### src/rtl/mdu_seq.sv
// mdu_seq: iterative multiply/divide sequencer.
//
// Runs shift-add multiplication and restoring division one bit per clock.
// It has no arithmetic of its own: every add, subtract and negate goes
// through an external shared (XLEN+1)-bit adder on the add_* port.
//
// Ports:
//   clk, rst_n          clock (rising edge), asynchronous active-low reset
//   flush               abort the current op (only when MDU_ABORT_EN is defined)
//   start, op           launch request and opcode, sampled only in IDLE
//                       000 MUL, 001 MULH, 010 MUL, 011 MULHU,
//                       100 DIV, 101 DIVU, 110 REM, 111 REMU
//   src_a, src_b        multiplicand/dividend and multiplier/divisor
//   busy                high from the cycle after an accepted start
//                       through the done cycle
//   done, result        one-cycle completion pulse and the registered result
//   add_a, add_b,       operands and carry-in driven to the shared adder
//   add_cin
//   add_sum, add_cout   combinational result returned by the shared adder
//
// Optional feature macro: MDU_ABORT_EN (adds the flush input).
//
// Register roles:
//   multiply: hi = accumulator, lo = multiplier, opnd = multiplicand
//   divide:   hi = remainder,   lo = dividend/quotient, opnd = divisor
module mdu_seq #(
  parameter int XLEN  = 32,
  parameter int CNT_W = 6
) (
  input  logic            clk,
  input  logic            rst_n,
`ifdef MDU_ABORT_EN
  input  logic            flush,
`endif
  input  logic            start,
  input  logic [2:0]      op,
  input  logic [XLEN-1:0] src_a,
  input  logic [XLEN-1:0] src_b,
  output logic            busy,
  output logic            done,
  output logic [XLEN-1:0] result,
  output logic [XLEN:0]   add_a,
  output logic [XLEN:0]   add_b,
  output logic            add_cin,
  input  logic [XLEN:0]   add_sum,
  input  logic            add_cout
);

  typedef enum logic [2:0] {
    S_IDLE,
    S_PREP_A,
    S_PREP_B,
    S_ITER,
    S_FIX_LO,
    S_FIX_HI,
    S_DONE
  } state_t;

  localparam logic [CNT_W-1:0] CNT_MAX = CNT_W'(XLEN - 1);

  state_t            state, state_nxt;
  logic [2:0]        op_q, op_nxt;
  logic [XLEN-1:0]   hi, hi_nxt;
  logic [XLEN-1:0]   lo, lo_nxt;
  logic [XLEN-1:0]   opnd, opnd_nxt;
  logic [CNT_W-1:0]  cnt, cnt_nxt;
  logic              sign_a, sign_a_nxt;
  logic              sign_b, sign_b_nxt;
  logic              carry, carry_nxt;
  logic [XLEN-1:0]   result_nxt;
  logic              abort;

  logic [XLEN-1:0]   prep_x;
  logic [XLEN-1:0]   fix_x;
  logic              fix_neg;
  logic              q_div;
  logic              q_rem;
  logic              q_sel_hi;

`ifdef MDU_ABORT_EN
  assign abort = flush;
`else
  assign abort = 1'b0;
`endif

  // MULH, DIV and REM take the sign-magnitude path through PREP and FIX.
  function automatic logic is_signed_op(input logic [2:0] o);
    return (o == 3'b001) || (o == 3'b100) || (o == 3'b110);
  endfunction

  assign q_div    = op_q[2];
  assign q_rem    = op_q[2] & op_q[1];
  assign q_sel_hi = q_rem | (~op_q[2] & op_q[0]);

  assign busy = (state != S_IDLE);
  assign done = (state == S_DONE);

  // State and datapath register bank.
  always_ff @(posedge clk or negedge rst_n) begin
    if (!rst_n) begin
      state  <= S_IDLE;
      op_q   <= '0;
      hi     <= '0;
      lo     <= '0;
      opnd   <= '0;
      cnt    <= '0;
      sign_a <= 1'b0;
      sign_b <= 1'b0;
      carry  <= 1'b0;
      result <= '0;
    end else begin
      state  <= state_nxt;
      op_q   <= op_nxt;
      hi     <= hi_nxt;
      lo     <= lo_nxt;
      opnd   <= opnd_nxt;
      cnt    <= cnt_nxt;
      sign_a <= sign_a_nxt;
      sign_b <= sign_b_nxt;
      carry  <= carry_nxt;
      result <= result_nxt;
    end
  end

  // Next-state, adder drive and datapath update.
  always_comb begin
    state_nxt  = state;
    op_nxt     = op_q;
    hi_nxt     = hi;
    lo_nxt     = lo;
    opnd_nxt   = opnd;
    cnt_nxt    = cnt;
    sign_a_nxt = sign_a;
    sign_b_nxt = sign_b;
    carry_nxt  = carry;
    result_nxt = result;
    add_a      = '0;
    add_b      = '0;
    add_cin    = 1'b0;
    prep_x     = '0;
    fix_x      = '0;
    fix_neg    = 1'b0;

    if (abort && (state != S_IDLE)) begin
      state_nxt = S_IDLE;
    end else begin
      case (state)
        S_IDLE: begin
          if (start && !abort) begin
            op_nxt     = op;
            hi_nxt     = '0;
            sign_a_nxt = 1'b0;
            sign_b_nxt = 1'b0;
            carry_nxt  = 1'b0;
            cnt_nxt    = CNT_MAX;
            if (op[2]) begin
              opnd_nxt = src_b;
              lo_nxt   = src_a;
            end else begin
              opnd_nxt = src_a;
              lo_nxt   = src_b;
            end
            // A zero divisor short-circuits straight to DONE.
            if (op[2] && (src_b == '0)) begin
              state_nxt  = S_DONE;
              result_nxt = op[1] ? src_a : '1;
            end else if (is_signed_op(op)) begin
              state_nxt = S_PREP_A;
            end else begin
              state_nxt = S_ITER;
            end
          end
        end

        // Replace the src_a operand with its magnitude.
        S_PREP_A: begin
          prep_x     = q_div ? lo : opnd;
          add_a      = prep_x[XLEN-1] ? {1'b0, ~prep_x} : {1'b0, prep_x};
          add_cin    = prep_x[XLEN-1];
          sign_a_nxt = prep_x[XLEN-1];
          if (q_div) begin
            lo_nxt = add_sum[XLEN-1:0];
          end else begin
            opnd_nxt = add_sum[XLEN-1:0];
          end
          state_nxt = S_PREP_B;
        end

        // Replace the src_b operand with its magnitude.
        S_PREP_B: begin
          prep_x     = q_div ? opnd : lo;
          add_a      = prep_x[XLEN-1] ? {1'b0, ~prep_x} : {1'b0, prep_x};
          add_cin    = prep_x[XLEN-1];
          sign_b_nxt = prep_x[XLEN-1];
          if (q_div) begin
            opnd_nxt = add_sum[XLEN-1:0];
          end else begin
            lo_nxt = add_sum[XLEN-1:0];
          end
          cnt_nxt   = CNT_MAX;
          state_nxt = S_ITER;
        end

        S_ITER: begin
          if (q_div) begin
            // Trial subtract of the divisor from the shifted remainder;
            // bit XLEN of the sum set means the trial went negative.
            add_a   = {hi, lo[XLEN-1]};
            add_b   = ~{1'b0, opnd};
            add_cin = 1'b1;
            if (!add_sum[XLEN]) begin
              hi_nxt = add_sum[XLEN-1:0];
              lo_nxt = {lo[XLEN-2:0], 1'b1};
            end else begin
              hi_nxt = {hi[XLEN-2:0], lo[XLEN-1]};
              lo_nxt = {lo[XLEN-2:0], 1'b0};
            end
          end else begin
            // Add the multiplicand when the multiplier LSB is set, then
            // shift the whole {carry, hi, lo} pair right by one.
            add_a  = {1'b0, hi};
            add_b  = lo[0] ? {1'b0, opnd} : '0;
            hi_nxt = add_sum[XLEN:1];
            lo_nxt = {add_sum[0], lo[XLEN-1:1]};
          end
          cnt_nxt = cnt - CNT_W'(1);
          if (cnt == '0) begin
            state_nxt = is_signed_op(op_q) ? S_FIX_LO : S_DONE;
          end
        end

        // Negate via ~x + 1; the sign-extended ~{0,x} makes add_cout the
        // carry out of the low word, which FIX_HI needs for MULH.
        S_FIX_LO: begin
          fix_x   = q_rem ? hi : lo;
          fix_neg = q_rem ? sign_a : (sign_a ^ sign_b);
          add_a   = fix_neg ? ~{1'b0, fix_x} : {1'b0, fix_x};
          add_cin = fix_neg;
          if (q_rem) begin
            hi_nxt = add_sum[XLEN-1:0];
          end else begin
            lo_nxt = add_sum[XLEN-1:0];
          end
          carry_nxt = add_cout;
          state_nxt = q_div ? S_DONE : S_FIX_HI;
        end

        S_FIX_HI: begin
          fix_neg   = sign_a ^ sign_b;
          add_a     = fix_neg ? ~{1'b0, hi} : {1'b0, hi};
          add_cin   = fix_neg & carry;
          hi_nxt    = add_sum[XLEN-1:0];
          state_nxt = S_DONE;
        end

        S_DONE: begin
          state_nxt = S_IDLE;
        end

        default: begin
          state_nxt = S_IDLE;
        end
      endcase

      // Capture the result as the last working state hands over to DONE,
      // so result is already valid while done is high.
      if ((state != S_IDLE) && (state != S_DONE) && (state_nxt == S_DONE)) begin
        result_nxt = q_sel_hi ? hi_nxt : lo_nxt;
      end
    end
  end

endmodule

### config.mk
export PLATFORM = ihp-sg13g2
export DESIGN_NAME = mdu_seq
export DESIGN_NICKNAME = d
export VERILOG_FILES = /design/src/rtl/mdu_seq.sv
export SDC_FILE = /design/constraint.sdc
export NUM_CORES = 1
export LEC_CHECK = 0
export BUFFER_PORTS_ARGS = -buffer_cell sg13g2_buf_2
export CAP_MARGIN = 20
export CORE_ASPECT_RATIO = 1.4
export CORE_MARGIN = 25
export CORE_UTILIZATION = 54
export DETAILED_ROUTE_END_ITERATION = 10
export GPL_TIMING_DRIVEN = 0
export PLACE_DENSITY = 0.87
export SYNTH_ARGS = -nofsm -noshare
export SYNTH_HDL_FRONTEND = slang
export SYNTH_SLANG_ARGS = --single-unit
export TNS_END_PERCENT = 20
### constraint.sdc
create_clock -name clk -period 1.7 [get_ports clk]
set_input_delay 0.425 -clock clk [delete_from_list [all_inputs] [get_ports clk]]
set_output_delay 0.425 -clock clk [all_outputs]
set_load 0.05 [all_outputs]
# Word level (Yosys, flattened, before mapping)
# Index checks and enable logic that the tools add are counted.
[op_classes] n_addsub=1 eq_ne=17 mux=52 bitwise_logic=11 n_reduce_logical=26
[op_table] op="$mux 32" count=26
[op_table] op="$mux 33" count=5
[op_table] op="$pmux 33 s5" count=1
[op_table] op="$pmux 32 s5" count=1
[op_table] op="$pmux 32 s4" count=1
[op_table] op="$not 32->33" count=3
[op_table] op="$pmux 32 s3" count=1
[op_table] op="$not 32->32" count=2
[op_table] op="$logic_not 32->1" count=1
[op_table] op="$eq 3x3->1 const B" count=8
[op_table] op="$pmux 3 s6" count=1
[op_table] op="$pmux 6 s3" count=1
[op_table] op="$reduce_bool 2->1" count=6
[op_table] op="$reduce_and 2->1" count=5
[op_table] op="$eq 3x1->1 const B" count=3
[op_table] op="$mux 3" count=3
[op_table] op="$reduce_bool 3->1" count=3
[op_table] op="$eq 3x2->1 const B" count=2
[op_table] op="$logic_not 6->1" count=1
[op_table] op="$mux 2" count=3
[op_table] op="$mux 6" count=1
[op_table] op="$ne 2x2->1 const B" count=3
[op_table] op="$pmux 1 s2" count=3
[op_table] op="$sub 6x1->6 const B" count=1
[op_table] op="other kinds (12)" count=22
[word_totals] regBits=143 input_bits=104 out_inout_bits=101

# Depth between registers and ports, before layout
# Gate-level depths: netlist (run 1).
[depth] word_depth=11 ltp_mapped=13

# Worst setup path after synthesis (run 1)
# No wires, ideal clock.
[synth_path] path_kind="register to output" from="reg op_q[2]" to="out add_a[19]" t_arrival_ns=1.519 path_slack_ns=-0.244 stages_incl_launch_ff=10 path_buffers=5 cell_sequence="dfrbpq_1 buf_8 buf_8 buf_4 buf_2 buf_2 mux2_1 xor2_1 a22oi_1 nand4_1"
[synth_between] elab_chain_cells=5 elab_cells_between_ends=13 cone_classes="mux (9); bitwise (4)"
[synth_lines] item="from (decl)" line_no="62" source="logic [2:0] op_q, op_nxt;"
[synth_lines] item="from (signal assigned)" line_no="113" source="op_q <= op_nxt;"
[synth_lines] item="$and 1x1->1" line_no="92" source="assign q_rem = op_q[2] & op_q[1];"
[synth_lines] item="$mux 32" line_no="235" source="fix_x = q_rem ? hi : lo;"
[synth_lines] item="$not 32->33" line_no="237" source="add_a = fix_neg ? ~{1'b0, fix_x} : {1'b0, fix_x};"
[synth_lines] item="$mux 33" line_no="237"
[synth_lines] item="$pmux 33 s5 *" line_no="147" source="case (state)"
[synth_lines] item="to (decl)" line_no="42" source="output logic [XLEN:0] add_a,"
# Mark *: on every way between the ends. The rest lies on a longest branch, timed or not.

# Worst setup path in the final report (run 1)
[layout_path] from="reg op_q[2]" to="reg result[9]"
[layout_between] elab_cells_between_ends=29 cone_classes="eq/ne (4); mux (14); bitwise (4); reduce/logical (7)"
[layout_lines] item="$and 1x1->1" line_no="92"
[layout_lines] item="$mux 32" line_no="239" source="if (q_rem) begin"
[layout_lines] item="$pmux 32 s5 *" line_no="147"
[layout_lines] item="net lo_nxt[9]" line_no="64" source="logic [XLEN-1:0] lo, lo_nxt;"
[layout_lines] item="$mux 32 *" line_no="268" source="result_nxt = q_sel_hi ? hi_nxt : lo_nxt;"
[layout_lines] item="$mux 32 *" line_no="267" source="if ((state != S_IDLE) && (state != S_DONE) && (state_nxt == S_DONE)) begin"
[layout_lines] item="to (signal assigned)" line_no="121" source="result <= result_nxt;"
[layout_lines] item="to (decl)" line_no="41" source="output logic [XLEN-1:0] result,"
# Mark *: on every way through the listed nets, which the timed path passes. The rest lies on a longest branch.
# A chain may end at the register's enable or synchronous reset.

==> impl_metrics.csv, run 1 <==
group,metric,value,unit
run_status,status,"complete, but fails checks",
run_status,violations,"max-fanout violations, negative setup slack",
clock_tree,clk_latency,0.39,ns
floorplan,die_h,297.9,µm
global_route,overflow,0,
global_route,grt_first_pass_wirelength,137600,µm
final_layout,layout_common_cells,"o21ai_1 (271), nand2_1 (202), buf_2 (202), buf_1 (190), buf_8 (159)",
routing,num_vias,19430,
final_layout,finish.instance_area,32010,µm²
sta,layout_setup_ws,-0.9759,ns
yosys,synth_ff_type,"dfrbpq_1",
global_route,grtUsageTotal,18.76,%
sta,setup_viol,153,
sta,worst_pin_slew,0.5169,ns
routing,drt-metal2-wl,37900,µm
sta,fin_worst_skew,0.007417,ns
min_path,hold_class,"input port to flop",
sta,drv_fanout,1,
global_route,antenna_found_initial,0,
clock_tree,clock_path_buffers,3,
global_route,grt_max_degree,17,
yosys,synth.top_cells.by_area,"dfrbpq_1 (30%), o21ai_1 (10%), mux2_1 (7.0%), nand2_1 (6.4%), xnor2_1 (6.0%)",
min_path,min_from,"add_cout",
clock_tree,cts_tree,"built",
final_layout,nets,2362,
clock_tree,cts_buffers,49,
final_layout,insertedDiodeCount,0,
routing,via_per_inst,8.557,
placement,routabilityCongestion,0.6096,
yosys,ys_seq_area_share,29.56,%
floorplan,start_util,54.77,%
sta,hold_viol,0,
yosys,synth_area_leader_cell,"dfrbpq_1",
sta,rsz0062_at_grt,"true",
routing,wl_per_cell,48.72,µm
run,drv_cap,0,
final_layout,area_growth,35.05,%
sta,fin_crit,2.676,ns
final_layout,drive_gt1_share,25.76,%
global_route,grt_pass1_vias,16180,
final_layout,final_common_cell,"o21ai_1",
placement,placedInstanceArea,27020,µm²
floorplan,tap_cells,0,
routing,postRouteWirelength,110700,µm
critical_path,critPathArrivalTime,2.93,ns
yosys,synth_area,23710,µm²
clock_tree,cts_sinks,143,
yosys,avgSynthCellArea,13.28,µm²
routing,drc,0,
critical_path,cp.required,1.96,ns
routing,dr_wl_metal4,29880,µm
critical_path,path_class,"flop to flop",
final_layout,postLayoutCoreUtil,73.96,%
yosys,synth-seq-cells,143,
yosys,syn-instance-count,1785,
yosys,synth.distinct_cells,37,
floorplan,core_region_area,43280,µm²
final_layout,fillers,1615,
routing,metal3WireLength,38830,µm
critical_path,endpoint_kind,"flop",
sta,slew-limit-headroom,79.38,%
power,power.leakage,1091,nW
floorplan,boundaryPins,205,
yosys,syn_nets,1889,
floorplan,die_area,67650,µm²
power,power_density,1133,nW/µm²
placement,numPortBuffers,197,
routing,drt_first_pass_iters,9,
sta,holdWs,0.2199,ns
placement,place_inst,2148,
sta,drv_slew,0,
clock_tree,clkTransAtPathRegs,0.03,ns
sta,period_share,157.4,%
power,ir_worst_vdd,14.91,mV
placement,place_hpwl,73930,µm
clock_tree,postCtsHoldBufs,0,
critical_path,cp_max_fo,8,
critical_path,worstSetupStartpoint,"op_q[2]",
critical_path,cp-start-kind,"flop",
routing,drtAntennaViolNets,0,
floorplan,rows,65,
routing,drtIter0Drc,3869,
yosys,yosys_warnings,1,
power,total_power,36.27,mW
sta,fmax,373.7,MHz
clock_tree,root_buffer,"buf_8",
yosys,synth_top_area_share,29.56,%
final_layout,fin_cells,2271,
floorplan,die_x,227.1,µm
clock_tree,htreeDepth,5,
placement,dp_slack,-1.722,ns
critical_path,reg2reg_from,"op_q[2]",
sta,tns,-63.66,ns
## sequential cells by signal, summed over array words and instances (netlist names)
| signal | flops |
|---|---|
| carry | 1 |
| cnt | 6 |
| hi | 32 |
| lo | 32 |
| op_q | 3 |
| opnd | 32 |
| result | 32 |
| sign_a | 1 |
| sign_b | 1 |
| state | 3 |
## worst paths after layout
kind                              end  depth (start not counted)  slack, ns
max in group asynchronous  result[10]                          6       0.19
min in group asynchronous    opnd[20]                          3       0.63
hold reg to reg            result[18]                          2       0.31
setup / recovery            result[9]                         26      -0.98
setup reg to reg            result[9]                         26      -0.98
hold / removal                  carry                          3       0.22
## final cells by class
| cell class | count | area [µm²] | share of cell area (%) |
|---|---|---|---|
| multi-input combinational | 1352 | 14090 | 44.00 |
| sequential | 143 | 7007 | 21.89 |
| timing repair buffer | 429 | 5824 | 18.19 |
| buffer | 217 | 3143 | 9.816 |
| clock buffer | 49 | 1504 | 4.698 |
| inverter | 66 | 368.3 | 1.151 |
| clock inverter | 15 | 81.65 | 0.2550 |
## kinds of logic (layout without fill, tap and decap cells)
kind of cell | Yosys count | after routing | share of synthesized area, %
buf+inv | 290 | 776 | 12.06
flops | 143 | 143 | 29.56
mux | 92 | 92 | 7.043
simple gates | 576 | 576 | 20.49
compound gates | 557 | 557 | 23.08
xor+xnor | 127 | 127 | 7.778
## synth_stat cells, types with 4 or more instances
cell,count
a21o_1,9
a21oi_1,139
a221oi_1,34
a22oi_1,100
and2_1,57
buf_1,105
buf_16,4
buf_2,62
buf_4,29
buf_8,24
dfrbpq_1,143
inv_1,63
mux2_1,92
nand2_1,209
nand2b_1,75
nand3_1,64
nand4_1,34
nor2_1,84
nor2b_1,16
nor3_1,4
nor4_1,8
o21ai_1,271
or2_1,6
xnor2_1,98
xor2_1,29
## report_power, final
part           internal [mW]  switching [mW]  total [mW]
sequential              6.32           0.591        6.91
combinational           10.4            14.7        25.1
clock                   2.82            1.41        4.23
total                   19.6            16.7        36.3
## routing by layer
| layer | vias up | share of wire (%) | GRT usage, % |
|---|---|---|---|
| Metal4 | 705 | 27 | 10.31 |
| Metal2 | 8447 | 34 | 41.33 |
| Metal5 | - | 3.7 | 0.09791 |
| Metal1 | 7212 | - | - |
| Metal3 | 3069 | 35 | 25.98 |
## what timing repair did
action / 4_1_cts / 5_1_grt
gates resized for setup: 380 / 104
setup buffers: 25 / 42
setup endpoints to repair: 196 / 155
pin swaps: 41 / 53
hold endpoints to repair: 0 / 0
## worst max-delay path, stage by stage, from the launching register on
cell,delay (ns)
dfrbpq_2,0.20
buf_16,0.08
buf_16,0.07
buf_16,0.07
buf_16,0.07
buf_1,0.09
buf_8,0.09
buf_8,0.07
buf_8,0.08
buf_8,0.09
and2_1,0.09
buf_1,0.07
buf_1,0.08
buf_1,0.09
buf_1,0.07
buf_1,0.07
buf_1,0.07
buf_1,0.06
buf_1,0.06
buf_1,0.06
buf_1,0.08
buf_1,0.08
a22oi_1,0.10
a21o_1,0.12
nand4_1,0.18
o21ai_1,0.22
o21ai_1,0.10
Note: power is estimated with default switching activity, not from simulation.
==> inputs of run 2 (changes only) <==
--- a/config.mk
+++ b/config.mk
@@ -13,7 +13,7 @@
 export DETAILED_ROUTE_END_ITERATION = 10
 export GPL_TIMING_DRIVEN = 0
 export PLACE_DENSITY = 0.87
+export REMOVE_ABC_BUFFERS = 1
 export SYNTH_ARGS = -nofsm -noshare
 export SYNTH_HDL_FRONTEND = slang
 export SYNTH_SLANG_ARGS = --single-unit
-export TNS_END_PERCENT = 20
==> run 2 against run 1 <==
Against the previous run:
- the run still ends with max-fanout violations, negative setup slack unresolved
- via count shrank 4.7%
- flip-flop and latch count is the same
- sequential share of layout area grew 1.4 points
- first-iteration DRC count shrank 21%
- critical endpoint is now add_a[17]
- cell count shrank 4.8%
- clock skew grew 0.015 ns
- critical path depth shrank 10
==> impl_metrics.csv, run 2 (synthesis results as in run 1) <==
group,metric,value,unit
floorplan,die_x,227.1,µm
sta,layout_setup_ws,-0.9831,ns
routing,num_vias,18520,
global_route,antenna_found_initial,0,
floorplan,rows,65,
sta,drv_fanout,1,
sta,fin_worst_skew,0.02242,ns
min_path,min_from,"add_cout",
critical_path,r2r_cells,14,
clock_tree,cts_sinks,143,
floorplan,boundaryPins,205,
final_layout,final_common_cell,"o21ai_1",
critical_path,r2r_slack,-0.57,ns
placement,dp_slack,-2.757,ns
clock_tree,clock_path_buffers,3,
global_route,overflow,0,
placement,routabilityCongestion,0.5196,
placement,numPortBuffers,204,
clock_tree,htreeDepth,5,
sta,slew-limit-headroom,81.53,%
run,drv_cap,0,
critical_path,path_class,"flop to output port",
clock_tree,cts_buffers,49,
final_layout,insertedDiodeCount,0,
routing,wl_per_cell,47.46,µm
global_route,grt_first_pass_wirelength,133500,µm
critical_path,cp-start-kind,"flop",
sta,hold_viol,0,
critical_path,cp.required,1.27,ns
min_path,hold_class,"input port to flop",
routing,drtIter0Drc,3067,
sta,fmax,372.7,MHz
global_route,grt_max_degree,17,
sta,holdWs,0.2297,ns
routing,drt_first_pass_iters,6,
sta,period_share,157.8,%
critical_path,worstSetupStartpoint,"op_q[2]",
critical_path,cp_max_fo,4,
power,power.leakage,1154,nW
clock_tree,postCtsHoldBufs,0,
final_layout,layout_common_cells,"o21ai_1 (271), buf_2 (212), nand2_1 (202), dfrbpq_1 (139), buf_1 (139)",
run_status,status,"complete, but fails checks",
sta,tns,-65.49,ns
sta,fin_crit,2.683,ns
sta,rsz0062_at_grt,"true",
critical_path,reg2reg_from,"op_q[2]",
global_route,grt_pass1_vias,15970,
routing,via_per_inst,8.565,
clock_tree,root_buffer,"buf_8",
global_route,grtUsageTotal,17.99,%
critical_path,r2r-end,"result[18]",
final_layout,nets,2253,
routing,postRouteWirelength,102600,µm
power,ir_worst_vdd,39.54,mV
floorplan,start_util,54.77,%
critical_path,critPathArrivalTime,2.26,ns
clock_tree,clkTransAtPathRegs,0.04,ns
final_layout,drive_gt1_share,24.33,%
final_layout,area_growth,27.23,%
critical_path,endpoint_kind,"output port",
critical_path,crit_end,"add_a[17]",
clock_tree,clk_latency,0.39,ns
sta,drv_slew,0,
floorplan,die_h,297.9,µm
routing,drc,0,
final_layout,fillers,1740,
floorplan,tap_cells,0,
power,total_power,33.86,mW
sta,setup_viol,181,
floorplan,core_region_area,43280,µm²
power,power_density,1123,nW/µm²
routing,drtAntennaViolNets,0,
placement,place_hpwl,62860,µm
run_status,violations,"max-fanout violations, negative setup slack",
sta,worst_pin_slew,0.4632,ns
floorplan,die_area,67650,µm²
clock_tree,cts_tree,"built",
-- run 2: timing repair --
action | 4_1_cts | 5_1_grt
setup buffers | 68 | 30
setup endpoints to repair | 205 | 194
gates resized for setup | 373 | 156
pin swaps | 67 | 36
-- run 2: where the power goes --
part / switching, mW / internal, mW
Sequential: 1.06 / 6.33
Combinational: 13.3 / 8.94
Clock: 1.46 / 2.82
-- run 2: metal layers --
layer   global-route usage, %  routed length [µm]  up-vias
Metal5                 0.1804                2703        -
Metal4                  9.072               26290      447
Metal3                  24.76               37560     2925
Metal2                  40.54               36040     8157
Metal1                      -                   -     6988
-- run 2: worst min-delay path by stage --
stage	to	slack (ns)	cells after the start
after floorplan	carry	0.26	2
after global placement	carry	0.27	2
after detailed placement	carry	0.28	2
after CTS	carry	0.21	3
after global routing	carry	0.20	3
final	carry	0.23	3
-- run 2: cell type report --
type                       instances  area [µm²]  share of cell area, %
timing repair buffer             537        7103                  23.55
clock buffer                      49        1504                  4.987
multi-input combinational       1352       14050                  46.59
clock inverter                    15       81.65                 0.2707
inverter                          66       406.4                  1.348
sequential                       143        7013                  23.25
-- run 2: metrics by stage --
step,utilization [%],instances,instance area (µm²)
CTS,66.93,2145,28970
global placement,53.28,1765,23060
global route,69.68,2162,30160
detailed placement,57.58,2021,24920
finish,69.68,2162,30160
floorplan,-,1561,21210
-- run 2: worst max-delay path: stages, from the launching register on --
cell	delay, ns
dfrbpq_2	0.19
buf_8	0.08
buf_16	0.07
buf_16	0.07
buf_16	0.06
nand2_2	0.08
buf_8	0.11
buf_16	0.07
nand2_2	0.05
xor2_1	0.20
buf_2	0.16
buf_8	0.11
buf_1	0.09
xnor2_1	0.07
nand2_1	0.05
nand4_1	0.24
buf_4	0.18
==> inputs of run 3 (changes only) <==
==> constraint.sdc (replaced) <==
create_clock -name clk -period 1.7 [get_ports clk]
set_input_delay 0.17 -clock clk [delete_from_list [all_inputs] [get_ports clk]]
set_output_delay 0.17 -clock clk [all_outputs]
set_load 0.05 [all_outputs]
==> run 3 against run 2 <==
Against the previous run:
- the run still ends with max-fanout violations, negative setup slack unresolved
- core utilization up 2.9 points
- sequential power up 0.9%
- power up 6.9%
- clock power up 1%
- wire length up 11%
- non-clock buffer count up 61
- die area unchanged
- critical path type unchanged
- largest cell class unchanged
- highest routed layer unchanged
==> impl_metrics.csv, run 3 (synthesis results as in run 1) <==
group,metric,value,unit
final_layout,final_common_cell,"o21ai_1",
placement,routabilityCongestion,0.5196,
routing,drtAntennaViolNets,0,
placement,dp_slack,-2.502,ns
routing,num_vias,19820,
global_route,grtUsageTotal,19.00,%
final_layout,drive_gt1_share,25.15,%
critical_path,cp-start-kind,"flop",
clock_tree,cts_buffers,49,
sta,fmax,403.1,MHz
min_path,hold_class,"input port to flop",
routing,drc,0,
placement,numPortBuffers,204,
placement,placedInstanceArea,24920,µm²
critical_path,cp.required,1.53,ns
critical_path,critPathTopFamily,"buffers and inverters",
sta,slew-limit-headroom,81.89,%
critical_path,crit_chain,"buf_8, buf_2, buf_1, buf_2, buf_2, nand2b_1, o21ai_1, xor2_1, a22oi_1, nand4_1, buf_4",
critical_path,endpoint_kind,"output port",
floorplan,start_util,54.77,%
floorplan,die_h,297.9,µm
clock_tree,clkTransAtPathRegs,0.03,ns
sta,layout_setup_ws,-0.7807,ns
power,ir_worst_vdd,32.38,mV
critical_path,path_buf_inv,6,
sta,rsz0062_at_grt,"true",
sta,fin_crit,2.481,ns
floorplan,die_x,227.1,µm
global_route,grt_pass1_vias,16490,
critical_path,critPathArrivalTime,2.31,ns
sta,fin_worst_skew,0.01980,ns
clock_tree,clock_path_buffers,3,
sta,tns,-59.00,ns
routing,via_per_inst,8.918,
power,power_density,1151,nW/µm²
run,drv_cap,0,
routing,drt_first_pass_iters,8,
final_layout,layout_common_cells,"o21ai_1 (271), buf_2 (201), nand2_1 (196), buf_1 (169), dfrbpq_1 (139)",
sta,hold_viol,0,
run_status,violations,"max-fanout violations, negative setup slack",
sta,drv_fanout,1,
final_layout,finish.instance_area,31440,µm²
global_route,grt_max_degree,17,
sta,setup_viol,182,
floorplan,die_area,67650,µm²
global_route,grt_first_pass_wirelength,140500,µm
floorplan,core_region_area,43280,µm²
power,power.leakage,1119,nW
clock_tree,cts_tree,"built",
global_route,antenna_found_initial,0,
final_layout,nets,2314,
critical_path,crit_slowest_cell,"nand4_1",
run_status,status,"complete, but fails checks",
floorplan,rows,65,
critical_path,path_class,"flop to output port",
clock_tree,htreeDepth,5,
critical_path,worstSetupStartpoint,"op_q[2]",
clock_tree,root_buffer,"buf_8",
sta,worst_pin_slew,0.4540,ns
floorplan,tap_cells,0,
clock_tree,cts_sinks,143,
sta,drv_slew,0,
critical_path,critPathMaxStageDelay,0.26,ns
placement,place_hpwl,62860,µm
critical_path,reg2reg_from,"op_q[2]",
power,total_power,36.18,mW
clock_tree,clk_latency,0.40,ns
routing,postRouteWirelength,113600,µm
critical_path,crit_top_cell,"buf_2",
routing,drtIter0Drc,4161,
min_path,min_from,"add_sum[12]",
final_layout,area_growth,32.61,%
critical_path,cp_max_fo,8,
global_route,overflow,0,
sta,period_share,145.9,%
floorplan,boundaryPins,205,
final_layout,insertedDiodeCount,0,
routing,wl_per_cell,51.10,µm
-- run 3: what timing repair did --
action | 4_1_cts | 5_1_grt
pin swaps | 95 | 57
hold buffers | 6 | 5
gates resized for setup | 448 | 127
setup buffers | 89 | 57
cloned | 0 | 0
endpoints found under the hold margin | 6 | 5
endpoints found under the setup margin | 201 | 181
-- run 3: routing by layer --
layer | part of all wire (%) | vias to the layer above | global-route usage [%] | routed length [µm]
Metal3 | 35 | 3378 | 25.77 | 40140
Metal4 | 28 | 748 | 10.36 | 31730
Metal5 | 3.7 | - | 0.3916 | 4173
Metal1 | - | 7115 | - | -
Metal2 | 33 | 8583 | 42.27 | 37550
-- run 3: worst paths after layout --
check	end	slack, ns	depth (start not counted)
worst min register to register	result[19]	0.33	2
min in group asynchronous	lo[14]	0.44	3
max in group asynchronous	hi[4]	0.55	5
worst max-delay path	add_a[7]	-0.78	11
worst min-delay path	hi[12]	0.05	3
worst max register to register	result[9]	-0.77	19
-- run 3: cell type report --
class / instances / area, µm²
multi-input cells: 1352 / 14120
fillers: 1573 / 11850
repair buffers: 598 / 8319
flip-flops and latches: 143 / 7013
clock buffers: 49 / 1504
inverters: 66 / 399.2
clock inverters: 15 / 81.65
-- run 3: report_power, final --
group | internal, mW | switching [mW]
clock network | 2.83 | 1.51
logic | 9.93 | 14.5
registers | 6.33 | 1.12
-- run 3: through the flow --
step	hold WS, ns	instances	util [%]
floorplan	0.2608	1561	-
global placement	0.2746	1765	53.28
detailed placement	0.2788	2021	57.58
CTS	0.00001249	2168	69.51
global route	0.01115	2223	72.63
finish	0.05144	2223	72.63
-- run 3: worst min-delay path, stage by stage --
cell and delay [ns]:
buf_2 0.08, a22oi_1 0.07, o21ai_1 0.06
